<file path="src/rtl/regfile_sched_if.sv">
// Bundle between the register-file scheduler, its clients (writeback/decode)
// and the 32x32 register file.
interface regfile_sched_if #(
    parameter int unsigned DATA_W = 32,
    parameter int unsigned ADDR_W = 5
) ();
    logic              wr_valid;
    logic              wr_ready;
    logic [ADDR_W-1:0] wr_addr;
    logic [DATA_W-1:0] wr_data;

    logic              rd_valid;
    logic              rd_ready;
    logic [ADDR_W-1:0] rd_left_addr;
    logic [ADDR_W-1:0] rd_right_addr;
    logic              rd_out_valid;
    logic [DATA_W-1:0] rd_left_data;
    logic [DATA_W-1:0] rd_right_data;

    logic              rf_we;
    logic [ADDR_W-1:0] rf_dest_addr;
    logic [DATA_W-1:0] rf_result;
    logic [ADDR_W-1:0] rf_left_addr;
    logic [ADDR_W-1:0] rf_right_addr;
    logic [DATA_W-1:0] rf_left_out;
    logic [DATA_W-1:0] rf_right_out;

    // Environment side: writeback, decode and the register file itself
    modport master (
        output wr_valid, wr_addr, wr_data,
        output rd_valid, rd_left_addr, rd_right_addr,
        output rf_left_out, rf_right_out,
        input  wr_ready, rd_ready, rd_out_valid, rd_left_data, rd_right_data,
        input  rf_we, rf_dest_addr, rf_result, rf_left_addr, rf_right_addr
    );

    modport slave (
        input  wr_valid, wr_addr, wr_data,
        input  rd_valid, rd_left_addr, rd_right_addr,
        input  rf_left_out, rf_right_out,
        output wr_ready, rd_ready, rd_out_valid, rd_left_data, rd_right_data,
        output rf_we, rf_dest_addr, rf_result, rf_left_addr, rf_right_addr
    );
endinterface

</file>
<file path="src/rtl/regfile_sched.sv">
// Register-file access scheduler: queues writeback writes, interleaves them with
// decode reads, and bypasses queued data so reads always observe the newest value.
module regfile_sched #(
    parameter int unsigned DATA_W     = 32,
    parameter int unsigned ADDR_W     = 5,
    parameter int unsigned WQ_DEPTH   = 4,
    parameter int unsigned STARVE_MAX = 8
) (
    input  logic           clk,
    input  logic           rst,
    regfile_sched_if.slave bus
);
    localparam int unsigned PTR_W = $clog2(WQ_DEPTH);
    localparam int unsigned CNT_W = PTR_W + 1;
    localparam int unsigned STV_W = $clog2(STARVE_MAX + 1);

    typedef enum logic {RUN, DRAIN} state_e;

    state_e            state_q, state_d;
    logic [CNT_W-1:0]  count_q, count_d;
    logic [PTR_W-1:0]  wr_ptr_q, wr_ptr_d;
    logic [PTR_W-1:0]  rd_ptr_q, rd_ptr_d;
    logic [STV_W-1:0]  starve_q, starve_d;
    logic [ADDR_W-1:0] q_addr_q [WQ_DEPTH];
    logic [DATA_W-1:0] q_data_q [WQ_DEPTH];
    logic              rd_out_valid_q;
    logic              byp_l_q, byp_r_q;
    logic [DATA_W-1:0] byp_l_data_q, byp_r_data_q;

    logic              full_c, empty_c;
    logic              wr_ready_c, rd_ready_c, pop_c;
    logic              wr_fire_c, rd_fire_c;
    logic              byp_l_c, byp_r_c;
    logic [DATA_W-1:0] byp_l_data_c, byp_r_data_c;
    logic [PTR_W-1:0]  byp_idx_c;

    assign full_c    = (count_q == CNT_W'(WQ_DEPTH));
    assign empty_c   = (count_q == '0);
    assign wr_fire_c = bus.wr_valid & wr_ready_c;
    assign rd_fire_c = bus.rd_valid & rd_ready_c;

    // Reads win in RUN; the queue drains only on idle read slots or in DRAIN
    always_comb begin
        state_d    = state_q;
        wr_ready_c = 1'b0;
        rd_ready_c = 1'b0;
        pop_c      = 1'b0;
        case (state_q)
            RUN: begin
                wr_ready_c = !full_c;
                rd_ready_c = !full_c;
                pop_c      = !empty_c && !(bus.rd_valid && !full_c);
                if (full_c || (starve_q == STV_W'(STARVE_MAX))) begin
                    state_d = DRAIN;
                end
            end
            DRAIN: begin
                pop_c = !empty_c;
                if (count_q <= CNT_W'(1)) begin
                    state_d = RUN;
                end
            end
            default: state_d = RUN;
        endcase
    end

    always_comb begin
        count_d  = count_q;
        wr_ptr_d = wr_ptr_q;
        rd_ptr_d = rd_ptr_q;
        starve_d = starve_q;
        if (wr_fire_c) wr_ptr_d = wr_ptr_q + PTR_W'(1);
        if (pop_c)     rd_ptr_d = rd_ptr_q + PTR_W'(1);
        if (wr_fire_c && !pop_c)      count_d = count_q + CNT_W'(1);
        else if (!wr_fire_c && pop_c) count_d = count_q - CNT_W'(1);
        if (pop_c || empty_c) begin
            starve_d = '0;
        end else if (starve_q != STV_W'(STARVE_MAX)) begin
            starve_d = starve_q + STV_W'(1);
        end
    end

    // Walk entries oldest to youngest so the last hit is the newest value
    always_comb begin
        byp_l_c      = 1'b0;
        byp_r_c      = 1'b0;
        byp_l_data_c = '0;
        byp_r_data_c = '0;
        byp_idx_c    = '0;
        for (int unsigned i = 0; i < WQ_DEPTH; i++) begin
            byp_idx_c = rd_ptr_q + PTR_W'(i);
            if (CNT_W'(i) < count_q) begin
                if (q_addr_q[byp_idx_c] == bus.rd_left_addr) begin
                    byp_l_c      = 1'b1;
                    byp_l_data_c = q_data_q[byp_idx_c];
                end
                if (q_addr_q[byp_idx_c] == bus.rd_right_addr) begin
                    byp_r_c      = 1'b1;
                    byp_r_data_c = q_data_q[byp_idx_c];
                end
            end
        end
    end

    always_ff @(posedge clk or posedge rst) begin
        if (rst) begin
            state_q        <= RUN;
            count_q        <= '0;
            wr_ptr_q       <= '0;
            rd_ptr_q       <= '0;
            starve_q       <= '0;
            rd_out_valid_q <= 1'b0;
            byp_l_q        <= 1'b0;
            byp_r_q        <= 1'b0;
            byp_l_data_q   <= '0;
            byp_r_data_q   <= '0;
        end else begin
            state_q        <= state_d;
            count_q        <= count_d;
            wr_ptr_q       <= wr_ptr_d;
            rd_ptr_q       <= rd_ptr_d;
            starve_q       <= starve_d;
            rd_out_valid_q <= rd_fire_c;
            if (rd_fire_c) begin
                byp_l_q      <= byp_l_c;
                byp_r_q      <= byp_r_c;
                byp_l_data_q <= byp_l_data_c;
                byp_r_data_q <= byp_r_data_c;
            end
        end
    end

    // Queue storage needs no reset: validity is tracked by count/pointers
    always_ff @(posedge clk) begin
        if (wr_fire_c) begin
            q_addr_q[wr_ptr_q] <= bus.wr_addr;
            q_data_q[wr_ptr_q] <= bus.wr_data;
        end
    end

    assign bus.wr_ready      = wr_ready_c;
    assign bus.rd_ready      = rd_ready_c;
    assign bus.rf_we         = pop_c;
    assign bus.rf_dest_addr  = q_addr_q[rd_ptr_q];
    assign bus.rf_result     = q_data_q[rd_ptr_q];
    assign bus.rf_left_addr  = bus.rd_left_addr;
    assign bus.rf_right_addr = bus.rd_right_addr;
    assign bus.rd_out_valid  = rd_out_valid_q;
    assign bus.rd_left_data  = byp_l_q ? byp_l_data_q : bus.rf_left_out;
    assign bus.rd_right_data = byp_r_q ? byp_r_data_q : bus.rf_right_out;

endmodule

</file>
<file path="src/flat_wrapper.sv">
// flat-port wrapper written by rule: the top's interface ports become plain ports
module regfile_sched_flat 
#(
    parameter int unsigned DATA_W     = 32,
    parameter int unsigned ADDR_W     = 5,
    parameter int unsigned WQ_DEPTH   = 4,
    parameter int unsigned STARVE_MAX = 8
)
  (clk, rst, bus_wr_valid, bus_wr_addr, bus_wr_data, bus_rd_valid, bus_rd_left_addr, bus_rd_right_addr, bus_rf_left_out, bus_rf_right_out, bus_wr_ready, bus_rd_ready, bus_rd_out_valid, bus_rd_left_data, bus_rd_right_data, bus_rf_we, bus_rf_dest_addr, bus_rf_result, bus_rf_left_addr, bus_rf_right_addr);
  regfile_sched_if #(.DATA_W(DATA_W), .ADDR_W(ADDR_W)) bus_i ();
  input  logic clk;
  input  logic rst;
  input wire logic [$bits(bus_i.wr_valid)-1:0] bus_wr_valid;
  input wire logic [$bits(bus_i.wr_addr)-1:0] bus_wr_addr;
  input wire logic [$bits(bus_i.wr_data)-1:0] bus_wr_data;
  input wire logic [$bits(bus_i.rd_valid)-1:0] bus_rd_valid;
  input wire logic [$bits(bus_i.rd_left_addr)-1:0] bus_rd_left_addr;
  input wire logic [$bits(bus_i.rd_right_addr)-1:0] bus_rd_right_addr;
  input wire logic [$bits(bus_i.rf_left_out)-1:0] bus_rf_left_out;
  input wire logic [$bits(bus_i.rf_right_out)-1:0] bus_rf_right_out;
  output wire logic [$bits(bus_i.wr_ready)-1:0] bus_wr_ready;
  output wire logic [$bits(bus_i.rd_ready)-1:0] bus_rd_ready;
  output wire logic [$bits(bus_i.rd_out_valid)-1:0] bus_rd_out_valid;
  output wire logic [$bits(bus_i.rd_left_data)-1:0] bus_rd_left_data;
  output wire logic [$bits(bus_i.rd_right_data)-1:0] bus_rd_right_data;
  output wire logic [$bits(bus_i.rf_we)-1:0] bus_rf_we;
  output wire logic [$bits(bus_i.rf_dest_addr)-1:0] bus_rf_dest_addr;
  output wire logic [$bits(bus_i.rf_result)-1:0] bus_rf_result;
  output wire logic [$bits(bus_i.rf_left_addr)-1:0] bus_rf_left_addr;
  output wire logic [$bits(bus_i.rf_right_addr)-1:0] bus_rf_right_addr;
  assign bus_i.wr_valid = bus_wr_valid;
  assign bus_i.wr_addr = bus_wr_addr;
  assign bus_i.wr_data = bus_wr_data;
  assign bus_i.rd_valid = bus_rd_valid;
  assign bus_i.rd_left_addr = bus_rd_left_addr;
  assign bus_i.rd_right_addr = bus_rd_right_addr;
  assign bus_i.rf_left_out = bus_rf_left_out;
  assign bus_i.rf_right_out = bus_rf_right_out;
  assign bus_wr_ready = bus_i.wr_ready;
  assign bus_rd_ready = bus_i.rd_ready;
  assign bus_rd_out_valid = bus_i.rd_out_valid;
  assign bus_rd_left_data = bus_i.rd_left_data;
  assign bus_rd_right_data = bus_i.rd_right_data;
  assign bus_rf_we = bus_i.rf_we;
  assign bus_rf_dest_addr = bus_i.rf_dest_addr;
  assign bus_rf_result = bus_i.rf_result;
  assign bus_rf_left_addr = bus_i.rf_left_addr;
  assign bus_rf_right_addr = bus_i.rf_right_addr;
  regfile_sched #(.DATA_W(DATA_W), .ADDR_W(ADDR_W), .WQ_DEPTH(WQ_DEPTH), .STARVE_MAX(STARVE_MAX)) u_core (.clk(clk), .rst(rst), .bus(bus_i));
endmodule
</file>
<file path="config.mk">
export PLATFORM = asap7
export DESIGN_NAME = regfile_sched_flat
export DESIGN_NICKNAME = d
export VERILOG_FILES = /design/src/rtl/regfile_sched_if.sv /design/src/rtl/regfile_sched.sv /design/src/flat_wrapper.sv
export SDC_FILE = /design/constraint.sdc
export NUM_CORES = 1
export LEC_CHECK = 0
export ABC_AREA = 1
export ABC_CLOCK_PERIOD_IN_PS = 755
export BUFFER_PORTS_ARGS = -buffer_cell BUFx2_ASAP7_75t_R
export CORE_UTILIZATION = 40
export CORNER = BC
export CTS_CLUSTER_SIZE = 24
export DETAILED_ROUTE_END_ITERATION = 10
export PLACE_DENSITY = 0.69
export REMOVE_ABC_BUFFERS = 1
export SKIP_CTS_REPAIR_TIMING = 1
export SLEW_MARGIN = 20
export SYNTH_ARGS = -nofsm -noshare
export SYNTH_HDL_FRONTEND = slang
export SYNTH_SLANG_ARGS = --single-unit
</file>
<file path="constraint.sdc">
# times in ps, capacitances in fF
create_clock -name clk -period 755 [get_ports clk]
set_clock_uncertainty 15 [all_clocks]
set_input_delay 75.5 -clock clk [delete_from_list [all_inputs] [get_ports clk]]
set_output_delay 75.5 -clock clk [all_outputs]
set_load 1 [all_outputs]
</file>
==> impl_metrics.py, run 1 <==
metrics = {
    "status": {
        "status": "finished, final reports clean",
    },
    "layout": {
        "antenna-diode-count": 0,
        "stdcell_count": 2724,
        "drive_gt1_frac": 0.267,
        "design_area_um2": 297,
        "fillCellCount": 3481,
        "area_delta_synth_final_pct": 7.38,
        "final_nets": 2588,
    },
    "routing": {
        "num_vias": 21200,
        "firstDrtPassIters": 4,
        "routedWlPerCell_um": 2.62,
        "totalWireLength_um": 7130,
        "ant_nets": 0,
        "drc": 0,
        "wl_m3_um": 3410,
        "vias_per_cell": 7.80,
        "wl_m4_um": 817,
        "wl_m2_um": 2710,
        "drt_iter0_drc": 340,
    },
    "critical_path": {
        "slowest_stage": "DFFASRHQNx1",
        "timing.rr.start": "u_core.rd_ptr_q[1]",
        "end_kind": "register",
        "cp-start-kind": "register",
        "cp_slowest_stage_delay_ps": 103,
        "critPathKind": "reg2reg",
        "regToRegSetupSlack_ps": 223,
        "cp.arrival_ps": 564,
        "ff2ff_path_depth": 11,
        "cp_cell_sequence": "BUFx3 -> XNOR2x2 -> NAND2x1 -> NAND2x1 -> XOR2x2 -> NAND2x1 -> NOR3x2 -> BUFx3 -> NOR2x1 -> OAI21x1 -> AOI21x1",
        "crit_fanout": 50,
        "r2r-end": "u_core.byp_l_data_q[19]",
        "required_ps": 787,
        "crit_path_frequent_cell": "NAND2x1",
    },
    "timing": {
        "fin_tns_setup_ps": 0,
        "tightestPinTransition_ps": 247,
        "fin_crit_sh": 0.704,
        "layout_setup_ws_ps": 223,
        "slew_headroom": 0.228,
        "finalSetupViolations": 0,
        "finalCriticalPeriod_ps": 532,
        "slew_viol_final": 0,
        "rsz0062_at_grt": "false",
        "clock.fmax_mhz": 1880,
        "finalHoldViolations": 0,
    },
    "worst_hold_path": {
        "hold_path_depth": 2,
        "hold_end": "u_core.q_addr_q[0][2]",
        "min_from": "bus_wr_addr[2]",
        "min_path_type": "in2reg",
    },
    "floorplanning": {
        "initial_core_util": 0.403,
        "dieArea_um2": 801,
        "ios": 230,
        "core_area_um2": 687,
        "core.rowCount": 97,
        "die_h_um": 28.3,
        "die_w_um": 28.3,
    },
    "clocking": {
        "path_clk_slew_ps": 15,
        "clkLatencyLatePin_ps": 66,
        "htreeDepth": 1,
        "clock-sinks": 227,
        "clockRootBuffer": "BUFx8",
        "cts_tree": "done",
        "cts_buffers": 15,
        "clock_tree.buffer_depth": 3,
    },
    "flow_run": {
        "max_cap_violations": 0,
    },
    "grt": {
        "m4_usage": 0.0216,
        "overflow": 0,
        "use_m3": 0.212,
        "grt.busiest_layer": "M2",
        "grt_pass1_vias": 19500,
        "grt_usage": 0.104,
        "grt_pass1_wl_um": 10700,
        "use_m2": 0.255,
        "grt_max_degree": 133,
    },
    "synth": {
        "synth.avg_cell_area_um2": 0.119,
        "yosys_register_bits": 227,
        "synth_seq_area_share": 0.264,
        "ys_warn_count": 1,
        "async_flop_share": 0.348,
        "dominantRegCellSynth": "DFFHQNx1",
        "ys_types": 31,
        "synth_cells": 2330,
        "netlist_area_um2": 277,
    },
    "place": {
        "place_hpwl_um": 4760,
        "place_congestion": 0.579,
        "port_buffers": 229,
        "pre_cts_slack_ps": 248,
        "place_area_um2": 291,
        "dp_cells": 2697,
    },
    "power": {
        "p_leak_uw": 0.169,
        "peakVddDrop_uv": 4490,
        "power_density_nw_per_um2": 16400,
    },
}
report_power, final:
group	internal (uW)	leakage, uW	total, uW	switching (uW)
Clock	196	0.00547	373	177
Combinational	1450	0.133	3440	1990
Sequential	833	0.0309	1080	245
worst max-delay path by stage:
stage | startpoint | endpoint | slack, ps | depth (start not counted)
global route | u_core.rd_ptr_q[1] | u_core.byp_l_data_q[14] | 221 | 11
detailed placement | u_core.rd_ptr_q[0] | u_core.byp_l_data_q[14] | 248 | 12
global placement | u_core.rd_ptr_q[0] | u_core.byp_l_data_q[14] | 252 | 13
finish | u_core.rd_ptr_q[1] | u_core.byp_l_data_q[19] | 223 | 11
CTS | u_core.rd_ptr_q[0] | u_core.byp_l_data_q[14] | 243 | 13
floorplan | u_core.rd_ptr_q[0] | u_core.byp_l_q | -344 | 8
registers in the layout (all words and copies together), names as in the netlist:
signal                   count
u_core.bus.rd_out_valid      1
u_core.byp_l_data_q         32
u_core.q_addr_q             20
u_core.q_data_q            128
u_core.byp_l_q               1
u_core.state_q               1
u_core.starve_q              4
u_core.byp_r_data_q         32
u_core.rd_ptr_q              2
u_core.byp_r_q               1
u_core.wr_ptr_q              2
u_core.count_q               3
kinds of logic after synthesis:
kind of cell | share of synthesized area
AOI/OAI and AO/OA | 0.315
xor gates and xnor gates | 0.00869
buffers and inverters | 0.0777
DFF | 0.264
other | 0.000158
and+or+nand+nor | 0.334
synthesized netlist by cell type (2+ instances only):
cell / number / share of area
OR2x2: 2 / 0.00063
NAND3x2: 2 / 0.0021
OA21x2: 106 / 0.039
DFFHQNx1: 148 / 0.16
AO21x1: 343 / 0.11
NOR2x2: 2 / 0.0011
BUFx4f: 2 / 0.00084
AND3x1: 50 / 0.016
NOR2x1: 299 / 0.094
BUFx2: 149 / 0.039
NAND3x1: 7 / 0.0041
OR3x1: 3 / 0.00095
AND2x2: 237 / 0.075
INVx1: 111 / 0.018
NAND2x1: 184 / 0.058
AOI22x1: 5 / 0.0026
BUFx3: 38 / 0.012
OAI21x1: 184 / 0.078
XOR2x2: 14 / 0.0081
NOR3x2: 2 / 0.0021
DFFASRHQNx1: 79 / 0.11
BUFx6f: 13 / 0.0068
NAND2x2: 6 / 0.0032
NOR3x1: 133 / 0.077
AOI21x1: 205 / 0.086
cell usage in the layout (no fill, tap or decap), types with 9 or more instances in the layout:
cell	n
NOR2x1	299
AOI21x1	205
AND3x1	50
BUFx16f	16
DFFHQNx1	148
BUFx2	232
AO21x1	343
INVx1	108
DFFASRHQNx1	79
OAI21x1	184
OA21x2	106
BUFx3	15
NAND2x1	181
XOR2x2	14
NOR3x1	131
NAND2x2	9
AND2x2	237
TIEHIx1	79
layout make-up:
type | instances | area, um2 | share of cell area
tap | 243 | 7.09 | 0.0238
clock buffer | 22 | 5.29 | 0.0178
multi-input combinational | 1787 | 183 | 0.616
clock inverter | 3 | 0.569 | 0.00191
inverter | 112 | 5.00 | 0.0168
timing repair buffer | 251 | 19.7 | 0.0664
sequential | 227 | 73.1 | 0.246
tie | 79 | 3.46 | 0.0116
routing by layer:
layer  part of all wire  vias to the layer above
M7                    0                        -
M6                    0                        0
M2                 0.38                    11700
M5                0.028                        2
M4                 0.11                      149
M3                 0.48                     1416
M1                    -                     7928
metrics by stage:
stage	util	total power, uW	hold WS (ps)
after floorplan	-	4290	28.5
after global placement	0.422	4450	29.9
after detailed placement	0.423	4480	30.6
after CTS	0.432	4850	9.41
after global routing	0.433	5060	9.04
final	0.433	4890	12.1
worst max-delay path: cells and delay by family, from the launching register on:
| family | cells | cell delay, ps |
|---|---|---|
| XOR/XNOR | 2 | 83 |
| AND/OR/NAND/NOR | 5 | 147 |
| buffers and inverters | 2 | 103 |
| AO/OA/AOI/OAI | 2 | 20 |
| flip-flops | 1 | 103 |
(Power assumes the default switching activity.)
==> inputs of run 2 (changes only) <==
--- a/config.mk
+++ b/config.mk
@@ -6,7 +6,7 @@
 export NUM_CORES = 1
 export LEC_CHECK = 0
 export ABC_AREA = 1
-export ABC_CLOCK_PERIOD_IN_PS = 755
+export ABC_CLOCK_PERIOD_IN_PS = 555
 export BUFFER_PORTS_ARGS = -buffer_cell BUFx2_ASAP7_75t_R
 export CORE_UTILIZATION = 40
 export CORNER = BC
==> constraint.sdc (replaced) <==
# times in ps, capacitances in fF
create_clock -name clk -period 555 [get_ports clk]
set_clock_uncertainty 15 [all_clocks]
set_input_delay 55.5 -clock clk [delete_from_list [all_inputs] [get_ports clk]]
set_output_delay 55.5 -clock clk [all_outputs]
set_load 1 [all_outputs]
==> impl_metrics.py, run 2 (same netlist as run 1, synthesis figures left out) <==
metrics = {
    "clocking": {
        "clkLatencyLatePin_ps": 66,
        "clock_tree.buffer_depth": 3,
        "clockRootBuffer": "BUFx8",
        "clock-sinks": 227,
        "cts_buffers": 15,
        "path_clk_slew_ps": 15,
        "cts_tree": "done",
        "htreeDepth": 1,
    },
    "critical_path": {
        "timing.rr.start": "u_core.rd_ptr_q[0]",
        "critPathKind": "reg2out",
        "required_ps": 485,
        "slowest_stage": "DFFASRHQNx1",
        "crit_fanout": 70,
        "r2r-end": "u_core.byp_l_data_q[5]",
        "cp.arrival_ps": 403,
        "end_kind": "output port",
        "critical_path_buf_inv_count": 4,
        "ff2ff_path_depth": 12,
        "cp_slowest_stage_delay_ps": 60,
        "crit_family": "buffers and inverters",
        "regToRegSetupSlack_ps": 121,
        "cp_cell_sequence": "BUFx6f -> BUFx3 -> AND2x2 -> AO21x1 -> AND2x2 -> AO21x1 -> INVx1 -> BUFx2",
        "cp-start-kind": "register",
    },
    "timing": {
        "tightestPinTransition_ps": 242,
        "fin_crit_sh": 0.853,
        "fin_tns_setup_ps": 0,
        "slew_viol_final": 0,
        "finalSetupViolations": 0,
        "slew_headroom": 0.243,
        "finalHoldViolations": 0,
        "rsz0062_at_grt": "false",
        "finalCriticalPeriod_ps": 473,
        "clock.fmax_mhz": 2110,
    },
    "power": {
        "p_int_uw": 3370,
        "switchingPower_uw": 3260,
        "peakVddDrop_uv": 14500,
        "power_frac_clock": 0.076,
        "combPwrFrac": 0.705,
        "p_sw_frac": 0.492,
        "seqPwrFrac": 0.219,
        "p_leak_uw": 0.172,
        "power_density_nw_per_um2": 22100,
    },
    "layout": {
        "final_common_cell": "AO21x1",
        "largest_reg_flops": 128,
        "mostFrequentLayoutCells": "AO21x1, NOR2x1, BUFx2, AND2x2, AOI21x1",
        "regMostFlops": "u_core.q_data_q",
        "antenna-diode-count": 0,
        "final_util": 0.437,
        "drive_gt1_frac": 0.281,
        "area_delta_synth_final_pct": 8.56,
        "reg.largest.list": "u_core.q_data_q x128, u_core.byp_l_data_q x32, u_core.byp_r_data_q x32",
        "final_nets": 2636,
        "fillCellCount": 3456,
    },
    "floorplanning": {
        "die_h_um": 28.3,
        "initial_core_util": 0.403,
        "dieArea_um2": 801,
        "ios": 230,
        "die_w_um": 28.3,
        "core.rowCount": 97,
        "core_area_um2": 687,
    },
    "grt": {
        "grt_pass1_wl_um": 10600,
        "overflow": 0,
        "grt_max_degree": 114,
        "grt_usage": 0.104,
        "grt_pass1_vias": 19200,
    },
    "routing": {
        "ant_nets": 0,
        "routedWlPerCell_um": 2.56,
        "totalWireLength_um": 7100,
        "drc": 0,
        "firstDrtPassIters": 4,
        "vias_per_cell": 7.72,
        "drt_iter0_drc": 383,
        "num_vias": 21400,
    },
    "status": {
        "status": "finished, final reports clean",
    },
    "worst_hold_path": {
        "hold_end": "u_core.q_addr_q[1][1]",
        "hold_path_depth": 3,
        "min_path_type": "in2reg",
        "min_from": "bus_wr_addr[1]",
    },
    "place": {
        "place_congestion": 0.578,
        "port_buffers": 229,
        "place_hpwl_um": 4820,
    },
    "flow_run": {
        "max_cap_violations": 0,
    },
}
run 2: cell count changes in the layout (fill, tap and decap cells not counted):
cell / change
BUFx16f: -2
BUFx2: +39
BUFx24: +1
BUFx3: +7
BUFx6f: +5
BUFx8: -2
CKINVDCx10: -1
INVx2: +1
INVx3: +2
INVx5: -1
INVx6: -1
run 2: worst max path at each step:
| stage | from | end | depth (start not counted) | slack, ps |
|---|---|---|---|---|
| floorplan | u_core.rd_ptr_q[0] | u_core.byp_l_q | 8 | -544 |
| global placement | u_core.rd_ptr_q[1] | u_core.byp_l_data_q[8] | 10 | 155 |
| detailed placement | u_core.rd_ptr_q[0] | u_core.byp_l_data_q[7] | 10 | 151 |
| CTS | u_core.rd_ptr_q[0] | bus_rf_result[28] | 8 | 106 |
| global route | u_core.rd_ptr_q[0] | bus_rf_result[7] | 8 | 71 |
| finish | u_core.rd_ptr_q[0] | bus_rf_result[13] | 8 | 82 |
run 2: metal layers:
| metal | part of all wire | routed length, um | vias to the layer above | track usage |
|---|---|---|---|---|
| M6 | 0 | 0 | 0 | 0 |
| M3 | 0.48 | 3440 | 1343 | 0.211 |
| M5 | 0.028 | 197 | 0 | 0.0192 |
| M2 | 0.38 | 2710 | 11900 | 0.253 |
| M7 | 0 | 0 | - | 0 |
| M1 | - | - | 8024 | - |
| M4 | 0.11 | 756 | 161 | 0.0216 |
run 2: final cells by class:
| class | count | area, um2 | share of cell area |
|---|---|---|---|
| inverter | 112 | 5.00 | 0.0166 |
| multi-input combinational | 1787 | 183 | 0.609 |
| tap | 243 | 7.09 | 0.0236 |
| clock inverter | 3 | 0.204 | 0.000679 |
| tie | 79 | 3.46 | 0.0115 |
| clock buffer | 22 | 5.45 | 0.0181 |
| sequential | 227 | 73.1 | 0.243 |
| timing repair buffer | 299 | 23.2 | 0.0772 |
run 2: power groups by stage:
stage | Sequential, uW | Combinational, uW | Clock, uW
2_1_floorplan | 1570 | 4260 | 0
3_3_place_gp | 1460 | 4560 | 0
3_5_place_dp | 1460 | 4630 | 0
4_1_cts | 1450 | 4630 | 510
5_1_grt | 1470 | 4870 | 527
6_report | 1450 | 4670 | 506
run 2: per-stage QoR:
stage / setup slack, ps / total power [uW] / std cells / cell area, um2 / hold slack (ps)
3_5_place_dp: 151 / 6090 / 2707 / 291 / 30.5
3_3_place_gp: 155 / 6030 / 2707 / 291 / 29.7
5_1_grt: 71.2 / 6870 / 2772 / 301 / 0.534
4_1_cts: 106 / 6590 / 2732 / 297 / -12.2
6_report: 81.7 / 6630 / 2772 / 301 / 4.43
2_1_floorplan: -544 / 5830 / 2205 / 264 / 28.5
run 2: worst reg2reg max path, delay by kind of cell, from the launching register on:
kind	cells	stage delay [ps]
compound gates	2	22
simple gates	9	288
flops	1	60
buf+inv	1	30
==> inputs of run 3 (changes only) <==
--- a/config.mk
+++ b/config.mk
@@ -13,6 +13,7 @@
 export CTS_CLUSTER_SIZE = 24
 export DETAILED_ROUTE_END_ITERATION = 10
 export PLACE_DENSITY = 0.69
+export RECOVER_POWER = 50
 export REMOVE_ABC_BUFFERS = 1
 export SKIP_CTS_REPAIR_TIMING = 1
 export SLEW_MARGIN = 20
==> impl_metrics.py, run 3 (same netlist as run 1, synthesis figures left out) <==
metrics = {
    "status": {
        "status": "finished, violations left",
        "violations": "max-capacitance violations, max-slew violations",
    },
    "timing": {
        "tightestPinTransition_ps": 375,
        "fin_tns_setup_ps": 0,
        "clock.fmax_mhz": 2120,
        "finalHoldViolations": 0,
        "slew_viol_final": 159,
        "rsz0062_at_grt": "false",
        "fin_crit_sh": 0.850,
        "slew_headroom": -0.170,
        "finalCriticalPeriod_ps": 472,
        "finalSetupViolations": 0,
    },
    "layout": {
        "regArea_um2": 73.1,
        "antenna-diode-count": 0,
        "regMostFlops": "u_core.q_data_q",
        "drive_gt1_frac": 0.280,
        "mostFrequentLayoutCells": "AO21x1, NOR2x1, BUFx2, AND2x2, AOI21x1",
        "area_delta_synth_final_pct": 8.28,
        "stdcell_count": 2772,
        "final_nets": 2636,
        "final_util": 0.436,
        "multiInputGateArea_um2": 183,
        "largest_reg_flops": 128,
        "reg.largest.list": "u_core.q_data_q x128, u_core.byp_l_data_q x32, u_core.byp_r_data_q x32",
        "fillCellCount": 3460,
        "final_common_cell": "AO21x1",
    },
    "floorplanning": {
        "ios": 230,
        "die_h_um": 28.3,
        "initial_core_util": 0.403,
        "core.rowCount": 97,
        "core_area_um2": 687,
        "die_w_um": 28.3,
        "dieArea_um2": 801,
    },
    "routing": {
        "vias_per_cell": 7.71,
        "ant_nets": 0,
        "drc": 0,
        "wl_m4_um": 776,
        "num_vias": 21400,
        "routedWlPerCell_um": 2.57,
        "drt_iter0_drc": 429,
        "totalWireLength_um": 7120,
        "firstDrtPassIters": 4,
        "wl_m2_um": 2690,
        "wl_m3_um": 3460,
    },
    "grt": {
        "grt_max_degree": 114,
        "grt_pass1_vias": 19200,
        "grt_usage": 0.104,
        "grt_pass1_wl_um": 10600,
        "overflow": 0,
    },
    "power": {
        "seqPwrFrac": 0.217,
        "combPwrFrac": 0.707,
        "power_frac_clock": 0.076,
        "peakVddDrop_uv": 14400,
        "p_sw_frac": 0.488,
        "p_leak_uw": 0.171,
        "p_int_uw": 3420,
        "switchingPower_uw": 3260,
        "power_density_nw_per_um2": 22300,
    },
    "clocking": {
        "cts_buffers": 15,
        "clkLatencyLatePin_ps": 66,
        "htreeDepth": 1,
        "path_clk_slew_ps": 15,
        "clockRootBuffer": "BUFx8",
        "clock_tree.buffer_depth": 3,
        "cts_tree": "done",
        "clock-sinks": 227,
    },
    "critical_path": {
        "cp_slowest_stage_delay_ps": 60,
        "crit_fanout": 70,
        "end_kind": "output port",
        "cp-start-kind": "register",
        "cp_cell_sequence": "BUFx6f -> BUFx3 -> AND2x2 -> AO21x1 -> AND2x2 -> AO21x1 -> INVx1 -> BUFx2",
        "cp.arrival_ps": 401,
        "required_ps": 485,
        "regToRegSetupSlack_ps": 89,
        "slowest_stage": "DFFASRHQNx1",
        "critPathKind": "reg2out",
    },
    "worst_hold_path": {
        "min_path_type": "in2reg",
    },
    "place": {
        "dp_cells": 2707,
        "port_buffers": 229,
        "place_congestion": 0.578,
        "place_hpwl_um": 4820,
    },
    "flow_run": {
        "max_cap_violations": 2,
    },
}
## run 3: worst paths after layout
kind,from,to,depth (start not counted)
min in group asynchronous,rst,u_core.byp_l_data_q[6],4
min,bus_wr_addr[1],u_core.q_addr_q[1][1],3
max reg2reg,u_core.rd_ptr_q[0],u_core.byp_r_data_q[23],7
min reg2reg,u_core.state_q,u_core.state_q,2
max in group asynchronous,rst,u_core.starve_q[2],6
max,u_core.rd_ptr_q[0],bus_rf_result[13],8
## run 3: area by class of cell
class,instances,share of cell area
timing repair buffer,299,0.0749
multi-input combinational,1787,0.611
tap,243,0.0236
inverter,112,0.0166
tie,79,0.0115
clock buffer,22,0.0182
clock inverter,3,0.000681
sequential,227,0.244
## run 3: per-stage QoR
| step | power, uW | cell area [um2] | setup WS [ps] | hold WS (ps) |
|---|---|---|---|---|
| floorplan | 5830 | 264 | -544 | 28.5 |
| finish | 6680 | 300 | 83.1 | 4.36 |
| CTS | 6590 | 297 | 106 | -12.2 |
| global route | 6900 | 300 | 71.2 | 0.534 |
| detailed placement | 6090 | 291 | 151 | 30.5 |
| global placement | 6030 | 291 | 155 | 29.7 |
## run 3: power groups by stage
stage / sequential (uW) / clock, uW / combinational (uW)
after CTS: 1450 / 510 / 4630
after detailed placement: 1460 / 0 / 4630
after floorplan: 1570 / 0 / 4260
final: 1450 / 506 / 4720
after global routing: 1470 / 527 / 4910
after global placement: 1460 / 0 / 4560
## run 3: worst max-delay path, delay by kind of cell, from the launching register on
kind / cells / cell delay (ps)
simple gates: 2 / 65
compound gates: 2 / 46
flops: 1 / 60
buf+inv: 4 / 96
## run 3: layer usage
metal | track usage | vias to the layer above
M7 | 0 | -
M6 | 0 | 0
M5 | 0.0192 | 2
M4 | 0.0216 | 158
M3 | 0.211 | 1378
M2 | 0.253 | 11800
M1 | - | 8024
